[config.mk]
export PLATFORM = ihp-sg13g2
export DESIGN_NAME = cache_fill_fsm
export DESIGN_NICKNAME = d
export VERILOG_FILES = /design/src/rtl/cache_fill_fsm_pkg.sv /design/src/rtl/cache_fill_fsm_fill_counter.sv /design/src/rtl/cache_fill_fsm.sv
export SDC_FILE = /design/constraint.sdc
export NUM_CORES = 1
export LEC_CHECK = 0
export ABC_CLOCK_PERIOD_IN_PS = 1500
export BUFFER_PORTS_ARGS = -buffer_cell sg13g2_buf_2
export CAP_MARGIN = 20
export CORE_MARGIN = 20
export CORE_UTILIZATION = 50
export CTS_BUF_LIST = sg13g2_buf_4
export CTS_CLUSTER_DIAMETER = 80
export DETAILED_ROUTE_END_ITERATION = 7
export PLACE_DENSITY = 0.85
export SKIP_CTS_REPAIR_TIMING = 1
export SLEW_MARGIN = 40
export SYNTH_ARGS = -nofsm -noshare
export SYNTH_HDL_FRONTEND = slang
export SYNTH_SLANG_ARGS = --single-unit
[constraint.sdc]
create_clock -name clk -period 1.5 [get_ports clk]
set_input_delay 0.225 -clock clk [delete_from_list [all_inputs] [get_ports clk]]
set_output_delay 0.225 -clock clk [all_outputs]
set_load 0.01 [all_outputs]
[src/rtl/cache_fill_fsm_pkg.sv]
// Shared constants, state encoding and address helpers for the cache fill engine.
package cache_fill_fsm_pkg;

  localparam int ADDR_WIDTH      = 16;
  localparam int DATA_WIDTH      = 16;
  localparam int WORDS_PER_BLOCK = 8;
  localparam int OFFSET_BITS     = 4;
  localparam int WORD_BYTES      = 2;
  localparam int CNT_WIDTH       = 4;

  typedef enum logic {
    FILL_IDLE   = 1'b0,
    FILL_ACTIVE = 1'b1
  } fill_state_e;

  // Block base address: the byte address with the in-block offset bits cleared.
  function automatic logic [ADDR_WIDTH-1:0] block_base(input logic [ADDR_WIDTH-1:0] addr);
    block_base = addr & ~ADDR_WIDTH'((1 << OFFSET_BITS) - 1);
  endfunction

  // Byte offset of word number cnt inside a block.
  function automatic logic [ADDR_WIDTH-1:0] word_offset(input logic [CNT_WIDTH-1:0] cnt);
    word_offset = ADDR_WIDTH'(cnt) * ADDR_WIDTH'(WORD_BYTES);
  endfunction

endpackage

[src/rtl/cache_fill_fsm_fill_counter.sv]
// Small up-counter with synchronous clear and a terminal-count flag.
module fill_counter #(
  parameter int WIDTH    = 4,
  parameter int TERMINAL = 8
) (
  input  logic             clk,
  input  logic             rst,
  input  logic             clear,
  input  logic             enable,
  output logic [WIDTH-1:0] count,
  output logic             terminal
);

  logic [WIDTH-1:0] cnt_q;
  logic [WIDTH-1:0] cnt_d;

  // Clear wins over increment so a finishing fill can restart from zero.
  always_comb begin
    cnt_d = cnt_q;
    if (clear) begin
      cnt_d = '0;
    end else if (enable) begin
      cnt_d = cnt_q + WIDTH'(1);
    end
  end

  // Count register with synchronous reset.
  always_ff @(posedge clk) begin
    if (rst) begin
      cnt_q <= '0;
    end else begin
      cnt_q <= cnt_d;
    end
  end

  assign count    = cnt_q;
  assign terminal = (cnt_q == WIDTH'(TERMINAL));

endmodule

[src/rtl/cache_fill_fsm.sv]
// Miss-handling engine: fetches an 8-word block from main memory, writes each
// returned word into the data array and finally writes the tag/valid entry.
module cache_fill_fsm
  import cache_fill_fsm_pkg::*;
(
  input  logic                  clk,
  input  logic                  rst,
  input  logic                  miss_detected,
  input  logic [ADDR_WIDTH-1:0] miss_address,
  input  logic [DATA_WIDTH-1:0] memory_data,
  input  logic                  memory_data_valid,
  output logic                  fsm_busy,
  output logic                  mem_read_en,
  output logic [ADDR_WIDTH-1:0] memory_address,
  output logic                  write_data_array,
  output logic                  write_tag_array,
  output logic [ADDR_WIDTH-1:0] fill_address,
  output logic [DATA_WIDTH-1:0] fill_data
);

  fill_state_e           state_q;
  fill_state_e           state_d;
  logic [ADDR_WIDTH-1:0] base_q;
  logic [ADDR_WIDTH-1:0] base_d;

  logic [CNT_WIDTH-1:0]  req_cnt;
  logic [CNT_WIDTH-1:0]  rsp_cnt;
  logic                  req_all_issued;
  logic                  rsp_is_last;
  logic                  cnt_clear;
  logic                  req_advance;
  logic                  rsp_accept;

  // Counts read requests issued; terminal once every word of the block is requested.
  fill_counter #(
    .WIDTH    (CNT_WIDTH),
    .TERMINAL (WORDS_PER_BLOCK)
  ) u_req_counter (
    .clk      (clk),
    .rst      (rst),
    .clear    (cnt_clear),
    .enable   (req_advance),
    .count    (req_cnt),
    .terminal (req_all_issued)
  );

  // Counts responses written; terminal means the next accepted response is the last word.
  fill_counter #(
    .WIDTH    (CNT_WIDTH),
    .TERMINAL (WORDS_PER_BLOCK - 1)
  ) u_rsp_counter (
    .clk      (clk),
    .rst      (rst),
    .clear    (cnt_clear),
    .enable   (rsp_accept),
    .count    (rsp_cnt),
    .terminal (rsp_is_last)
  );

  // State and block base registers.
  always_ff @(posedge clk) begin
    if (rst) begin
      state_q <= FILL_IDLE;
      base_q  <= '0;
    end else begin
      state_q <= state_d;
      base_q  <= base_d;
    end
  end

  // Next state: capture the block on a miss, return to idle after the last word lands.
  always_comb begin
    state_d   = state_q;
    base_d    = base_q;
    cnt_clear = 1'b0;
    case (state_q)
      FILL_IDLE: begin
        if (miss_detected) begin
          state_d   = FILL_ACTIVE;
          base_d    = block_base(miss_address);
          cnt_clear = 1'b1;
        end
      end
      FILL_ACTIVE: begin
        if (rsp_accept && rsp_is_last) begin
          state_d   = FILL_IDLE;
          cnt_clear = 1'b1;
        end
      end
      default: begin
        state_d   = FILL_IDLE;
        cnt_clear = 1'b1;
      end
    endcase
  end

  // Outputs: issue reads until all are out, write each in-order response, tag on the last.
  always_comb begin
    fsm_busy         = 1'b0;
    mem_read_en      = 1'b0;
    req_advance      = 1'b0;
    rsp_accept       = 1'b0;
    write_data_array = 1'b0;
    write_tag_array  = 1'b0;
    memory_address   = base_q + word_offset(req_cnt);
    fill_address     = base_q + word_offset(rsp_cnt);
    fill_data        = memory_data;
    if (state_q == FILL_ACTIVE) begin
      fsm_busy    = 1'b1;
      mem_read_en = !req_all_issued;
      req_advance = !req_all_issued;
      if (memory_data_valid && (rsp_cnt != req_cnt)) begin
        rsp_accept       = 1'b1;
        write_data_array = 1'b1;
        write_tag_array  = rsp_is_last;
      end
    end
  end

endmodule

Yosys cells after proc, flatten, opt, wreduce, memory -nomap -nowiden:

Cells that the tools add are included.
W data, S select, Z words.

* output and inout port bits: 52
* bits in registers: 21

* add/subtract/negate cells: 4
* muxes and demuxes: 11
* bitwise gates (word level): 1
* reductions and logical operators: 5
* equal/unequal tests: 3

Operators with widths (count)
* $add A16 B5 Y16: 2
* $mux W1: 9
* $add A4 B1 Y4 const B: 2
* $eq A4 B3 Y1 const B: 1
* $eq A4 B4 Y1 const B: 1
* $ne A4 B4 Y1: 1
* $pmux W1 S2: 2
* $logic_and A1 B1 Y1: 2
* $reduce_and A2 Y1: 1
* $reduce_or A2 Y1: 1
* $logic_not A1 Y1: 1
* $not A1 Y1: 1

Longest topological paths before layout:

Gate-level depths: netlist of the first run.

* word-level depth: 8
* mapped depth: 6
* depth with buffers taken out: 4

Hierarchy:

Synthesis of the first run repeated with hierarchy kept, for this count alone.

* cells, all modules: 180
* area total of the unflattened synthesis: 2707.1 um^2

Modules (own cells, without submodules)
* cache_fill_fsm: instances 1, sequential area each 636.9 um^2, cells each 144, area an instance 2006.7 um^2
* fill_counter at u_rsp_counter: instances 1, sequential area each 196.0 um^2, cells each 18, area an instance 352.0 um^2
* fill_counter at u_req_counter: instances 1, sequential area each 196.0 um^2, cells each 18, area an instance 348.4 um^2

Worst setup path before layout of the first run:

OpenSTA, ideal clock, no wires.

* path kind: register to output
* from: reg base_q[4]
* to: out fill_address[12]
* slack: 353 ps
* stages on the path, launching flop included: 7
* data arrival time: 922 ps
* buffers on the path: 2
* cells stage by stage: dfrbpq_1 > buf_4 > and3_1 > buf_2 > and4_2 > nand4_1 > xnor2_1

* word-level cells in the longest chain between the ends: 1

Ends and longest elaborated chain
* start, declared: RTL line cache_fill_fsm.sv:23 `logic [ADDR_WIDTH-1:0] base_q;`
* start signal, assigned: RTL line cache_fill_fsm.sv:67 `base_q <= base_d;`
* $add A16 B5 Y16: RTL line cache_fill_fsm.sv:106 `fill_address = base_q + word_offset(rsp_cnt);`
* end, declared: RTL line cache_fill_fsm.sv:17 `output logic [ADDR_WIDTH-1:0] fill_address,`

Every way passes these cells.

Worst setup path in the final report of the first run:

* from: reg base_q[5]
* to: out fill_address[14]

The elaborated chain is that of the path after synthesis.

==> summary.txt, run 1 <==
Timing
  – Worst Tran Pin Value: 0.328 ns
  – Max-fanout violation count: 0
  – Final TNS setup: 0 ns
  – Final hold vios: 0
  – Clk_skew: 0.00602 ns
  – RSZ-0062 raised after global routing: yes
  – Final period util: 93.5%
  – Max transition margin: 86.9%
  – WHS: 0.200 ns
  – PnR worst setup slack: 0.0971 ns
  – Final slew viol count: 0
  – Setup violations, final: 0
  – Fmax: 0.713 GHz
  – Fin crit period: 1.40 ns

Setup path
  – Worst Path Max Fanout: 8
  – Worst Path Buf+Inv: 1
  – Critical Path AT: 1.18 ns
  – Crit start category: flop
  – Max stage delay cell, worst path: dfrbpq_2
  – Critical Path, Cell by Cell: and3_2, nand4_1, nor2_1, xor2_1, buf_2
  – Worst EP required: 1.27 ns
  – Worst setup EP type: output port
  – Critical Path Max Stage Delay: 0.23 ns
  – Delay-heaviest family, CP: simple AND/OR/NAND/NOR gates
  – WS Path Type: flop to output port

CTS
  – H-tree depth: 2
  – CTS tree: done
  – Clock tree buffer depth: 2
  – Root Driver: buf_4
  – Later-pin clock latency in the skew report: 0.19 ns
  – CTS buffer count: 5
  – Sink Count: 21
  – Worst-path clk slew: 0.05 ns

Drt
  – Post-Route WL: 5800 um
  – Drt via density: 5.44
  – Avg WL per Cell: 22.8 um
  – Vias: 1381
  – Antenna-violating nets left: 0
  – DRT iter0 DRCs: 59
  – Residual DRC: 0
  – DRT Pass-1 Iters: 4

Yosys
  – Synth area leader: dfrbpq_1
  – Post-synthesis mux area share: 0.655%
  – Largest family of logic cells by synthesized area: simple AND/OR/NAND/NOR gates
  – Post-synthesis compound-gate area fraction: 5.89%
  – Synth area leaders: dfrbpq_1, nand2_1, xor2_1
  – Avg Inst Size Synth: 14.3 um^2
  – Distinct cell type count after synthesis: 27
  – Post-synthesis register bit count: 21
  – Mapped Cells: 194
  – Simple-Gate Fraction of Synth Area: 26.5%
  – Xor/xnor share of the synthesized area: 16.2%
  – Number of warnings issued by yosys: 1
  – Syn Std Cell Area: 0.00277 mm^2
  – Seq/Total Area, Yosys: 37.1%
  – Top cell type's share of synthesized area: 37.1%

Cells and area
  – Share of post-route cells with drive strength above 1: 25.6%
  – Final nets: 289
  – Seq. cell area: 0.00103 mm^2
  – Area of the multi-input gates: 0.00137 mm^2
  – Antenna diodes: 0
  – Area Overhead vs Synth: 17.2%
  – Fillers: 288
  – Core Util, Final: 64.6%

GRT
  – GRT overflow: 0
  – Largest net degree at the start of global routing: 9
  – Vias in the first global route: 1356
  – Overall global routing resource usage: 6.30%
  – Global-route wire length before repair: 8770 um
  – Initial antenna violation count: 0

Worst hold path
  – Worst hold path class: input pin to flop

Placed design
  – Place WS: 0.203 ns
  – Routability cong.: 0.525
  – Post-detail-place hpwl: 4590 um
  – # port buffers: 49

Floorplan
  – Die W: 114 um
  – Tap cells: 0
  – Die footprint: 0.0131 mm^2
  – Core ar.: 0.00503 mm^2
  – Die Y: 114 um
  – Initial Utilization: 55.1%
  – I/O pin count: 88
  – # rows: 18

Job
  – Max-cap violations: 0

Power
  – Leak: 123 nW
  – Peak supply drop: 6.40 mV
  – Tot Pwr: 0.00120 W
  – Power per standard cell area: 370 mW/mm^2

Outcome
  – Status: completed
-- sequential cells by signal (all words and copies together) (netlist names) --
| register | cells |
|---|---|
| state_q | 1 |
| u_req_counter.count | 4 |
| u_rsp_counter.count | 4 |
| base_q | 12 |
-- where the power goes --
group          switching, W  total [W]  internal [W]
sequential        0.0000198   0.000802      0.000782
combinational     0.0000727   0.000131     0.0000586
clock              0.000138   0.000267      0.000129
total              0.000231    0.00120      0.000969
-- synth_stat cells --
master     n
mux2_1     1
buf_1     31
or2_1      1
inv_1      4
xnor2_1   14
and4_2     1
buf_16     2
nor2b_1    3
or3_2      2
nand4_1    7
buf_2      1
nor3_1    11
nand2b_1   2
a21oi_1   15
buf_4      1
and3_1     1
dfrbpq_1  21
nand3_1    8
xor2_1    17
nor2_1     8
tiehi      1
and4_1     1
tielo      1
nand2_1   34
nor4_2     2
nor2_2     1
o21ai_1    3
-- cell usage in the layout, fill, tap and decap left out, types with 3 or more instances in the layout --
cell type   n
nor2b_1     3
buf_4       5
nand4_1     7
nand3_1     8
nand2_1    34
a21oi_1    15
buf_2      51
o21ai_1     3
nor3_1     11
dfrbpq_1   19
buf_1      15
xnor2_1    14
nor2_1      8
inv_1       7
xor2_1     17
tiehi      21
-- per-stage QoR --
step,instance area (um^2),instances
floorplan,2920,215
CTS,3200,249
global placement,3120,241
detailed placement,3120,241
finish,3250,254
global route,3250,254
-- logic make-up after synthesis --
kind of cell | after synthesis
mux | 1
compound gates | 18
buf+inv | 39
flops | 21
simple gates | 82
xor+xnor | 31
other cells | 2
-- tightest hold or removal path, cell delays in order --
cell	delay, ns
buf_2	0.06
nand2_1	0.03
a21oi_1	0.05
-- metal layers --
metal   GRT usage [%]  routed length [um]  vias to the layer above
Metal5              0                   0                        -
Metal4         0.0747                 110                        0
Metal3           9.16                2390                       35
Metal2           17.0                3300                      625
Metal1              -                   -                      721
-- final timing paths --
path | slack (ns) | depth (start not counted) | from | endpoint
max | 0.1 | 5 | base_q[5] | fill_address[14]
min | 0.20 | 3 | miss_address[4] | base_q[4]
max reg2reg | 0.34 | 5 | u_req_counter.count[2] | u_req_counter.count[0]
min reg2reg | 0.34 | 2 | u_rsp_counter.count[3] | u_rsp_counter.count[3]
-- final cells by class --
type | count | area share (%)
clock inverter | 3 | 0.503
multi-input combinational | 132 | 42.1
tie | 23 | 5.14
inverter | 4 | 0.670
sequential | 21 | 31.8
timing repair buffer | 66 | 17.6
clock buffer | 5 | 2.23
No activity file was read; power rests on OpenSTA's default activity.
==> run 2, diff against run 1 <==
--- a/config.mk
+++ b/config.mk
@@ -5,15 +5,17 @@
 export SDC_FILE = /design/constraint.sdc
 export NUM_CORES = 1
 export LEC_CHECK = 0
+export ABC_AREA = 1
 export ABC_CLOCK_PERIOD_IN_PS = 1500
 export BUFFER_PORTS_ARGS = -buffer_cell sg13g2_buf_2
 export CAP_MARGIN = 20
-export CORE_MARGIN = 20
-export CORE_UTILIZATION = 50
+export CELL_PAD_IN_SITES_DETAIL_PLACEMENT = 2
+export CELL_PAD_IN_SITES_GLOBAL_PLACEMENT = 2
+export CORE_UTILIZATION = 28
 export CTS_BUF_LIST = sg13g2_buf_4
 export CTS_CLUSTER_DIAMETER = 80
 export DETAILED_ROUTE_END_ITERATION = 7
-export PLACE_DENSITY = 0.85
+export PLACE_DENSITY_LB_ADDON = 0.1
 export SKIP_CTS_REPAIR_TIMING = 1
 export SLEW_MARGIN = 40
 export SYNTH_ARGS = -nofsm -noshare
==> summary.txt, run 2 <==
Timing
  – RSZ-0062 raised after global routing: no
  – Fin crit period: 1.36 ns
  – Fmax: 0.735 GHz
  – Max-fanout violation count: 0
  – Final slew viol count: 0
  – Final hold vios: 0
  – Max transition margin: 93.4%
  – Final TNS setup: 0 ns
  – Final period util: 90.7%
  – Setup violations, final: 0
  – Worst Tran Pin Value: 0.165 ns
  – Clk_skew: 0.000924 ns

CTS
  – Worst-path clk slew: 0.04 ns
  – Clock tree buffer depth: 2
  – CTS buffer count: 5
  – Later-pin clock latency in the skew report: 0.19 ns
  – CTS tree: done
  – Sink Count: 21
  – Root Driver: buf_4
  – H-tree depth: 2

Floorplan
  – Die Y: 131 um
  – Core ar.: 0.00867 mm^2
  – # rows: 24
  – Die footprint: 0.0171 mm^2
  – Initial Utilization: 29.7%
  – Tap cells: 0
  – Die W: 131 um
  – I/O pin count: 88

GRT
  – GRT overflow: 0
  – Metal2 GRT Util: 12.6%
  – Vias in the first global route: 1446
  – Global-route wire length before repair: 9090 um
  – Initial antenna violation count: 0
  – Metal4 Use GR: 0.109%
  – Metal3 Resource Use GR: 7.24%
  – Largest net degree at the start of global routing: 9
  – Overall global routing resource usage: 4.80%
  – Top Usage Layer GRT: Metal2

Setup path
  – Worst Path Buf+Inv: 3
  – Crit start category: flop
  – WS Path Type: flop to output port
  – Critical Path, Cell by Cell: buf_1, xor2_1, nor2_1, nand2_1, nand2_1, inv_1, buf_2
  – Critical Path AT: 1.14 ns
  – Worst r2r src: u_req_counter.count[3]
  – Delay-heaviest family, CP: buffers and inverters
  – Worst EP required: 1.27 ns
  – Worst Path Max Fanout: 4
  – Critical Path Max Stage Delay: 0.20 ns
  – CP dominant cell by count: nand2_1
  – Max stage delay cell, worst path: dfrbpq_1
  – Reg2reg path depth: 8
  – R2R Setup Slk: 0.41 ns
  – Worst setup EP type: output port
  – R2r endpoint: u_rsp_counter.count[2]

Placed design
  – Post-detail-place hpwl: 4940 um
  – Routability cong.: 0.508
  – Cells after DPL: 246
  – # port buffers: 49
  – Placed Area: 0.00303 mm^2

Cells and area
  – Fillers: 640
  – Most common cell after layout, fill and taps aside: buf_2
  – Fin cells: 254
  – Most frequent cells in the layout: buf_2, inv_1, a21oi_1
  – Final nets: 289
  – Area Overhead vs Synth: 21.1%
  – Final instance area: 0.00312 mm^2
  – Core Util, Final: 36.0%
  – Antenna diodes: 0
  – Share of post-route cells with drive strength above 1: 26.0%
  – Max reg flops: 12
  – Largest register by flop count: base_q

Yosys
  – Avg Inst Size Synth: 13.1 um^2
  – Distinct cell type count after synthesis: 19
  – Syn Std Cell Area: 0.00257 mm^2
  – Number of warnings issued by yosys: 1
  – Post-synthesis register bit count: 21
  – Synth area leaders: dfrbpq_1, xnor2_1, a21oi_1
  – Synth area leader: dfrbpq_1
  – Top cell type's share of synthesized area: 40.0%
  – Mapped Cells: 196
  – Seq/Total Area, Yosys: 40.0%
  – Synth top cells by count: buf_1, inv_1, a21oi_1
  – Primary FF master, synth: dfrbpq_1

Power
  – Peak supply drop: 3.21 mV
  – Tot Pwr: 0.00123 W
  – Leak: 347 nW
  – Power per standard cell area: 395 mW/mm^2

Worst hold path
  – Worst hold path class: input pin to flop
  – Min-delay src: rst
  – Worst Hold End: state_q
  – Hold path depth: 2

Drt
  – DRT Pass-1 Iters: 4
  – Residual DRC: 0
  – Drt via density: 4.98
  – Vias: 1266
  – Post-Route WL: 5770 um
  – DRT iter0 DRCs: 72
  – Antenna-violating nets left: 0
  – Avg WL per Cell: 22.7 um

Outcome
  – Status: completed

Job
  – Max-cap violations: 0
[run 2: cell types whose count changed in the layout (fill, tap and decap cells not counted), moves of 6 or more]
cell,change
inv_1,+22
nand2_1,-13
o21ai_1,+10
xor2_1,-10
buf_1,-9
a21oi_1,+7
nor3_1,-7
nand4_1,-6
xnor2_1,+6
[run 2: logic make-up (layout without fill, tap and decap cells)]
kind of cell,count (synthesis),in the layout,synth area share (%)
AOI/OAI and AO/OA,35,35,12.3
and+or+nand+nor,58,58,18.7
buffers and inverters,53,90,13.2
DFF,21,21,40.0
other,2,23,0.564
xor gates and xnor gates,27,27,15.2
[run 2: area by class of cell]
type	count	area [um^2]	area share, %
clock inverter	3	16.3	0.524
inverter	26	142	4.54
clock buffer	5	72.6	2.33
timing repair buffer	56	497	15.9
tie	23	167	5.35
multi-input combinational	120	1190	38.2
sequential	21	1030	33.1
[run 2: stage by stage]
| stage | hold slack, ns | worst slack, ns |
|---|---|---|
| 4_1_cts | 0.156 | 0.0734 |
| 3_5_place_dp | 0.308 | 0.301 |
| 2_1_floorplan | 0.278 | 0.489 |
| 5_1_grt | 0.148 | 0.0185 |
| 6_report | 0.162 | 0.140 |
| 3_3_place_gp | 0.302 | 0.293 |
[run 2: how the worst max path moves through the flow]
stage / cells past startpoint / slack (ns) / to / from
after CTS: 6 / 0.07 / memory_address[15] / base_q[4]
after global routing: 7 / 0.02 / memory_address[13] / base_q[9]
after detailed placement: 6 / 0.30 / memory_address[15] / base_q[4]
final: 7 / 0.14 / write_data_array / u_req_counter.count[3]
after floorplan: 6 / 0.49 / memory_address[13] / base_q[4]
after global placement: 6 / 0.29 / memory_address[15] / base_q[4]
[run 2: layer usage]
| layer | up-vias | wire length (um) |
|---|---|---|
| Metal2 | 557 | 3230 |
| Metal4 | 0 | 46 |
| Metal1 | 695 | - |
| Metal5 | - | 0 |
| Metal3 | 14 | 2500 |
[run 2: worst reg2reg max path: cells and delay by family (launching register included)]
family / cells / stage delay [ns]
AND/OR/NAND/NOR: 4 / 0.30
XOR/XNOR: 1 / 0.13
buffers and inverters: 2 / 0.27
AO/OA/AOI/OAI: 1 / 0.07
flip-flops: 1 / 0.20
[run 2: power by group]
part           switching [W]  internal (W)  total [W]
clock               0.000131      0.000129   0.000260
combinational      0.0000875     0.0000699   0.000157
sequential         0.0000210      0.000792   0.000813
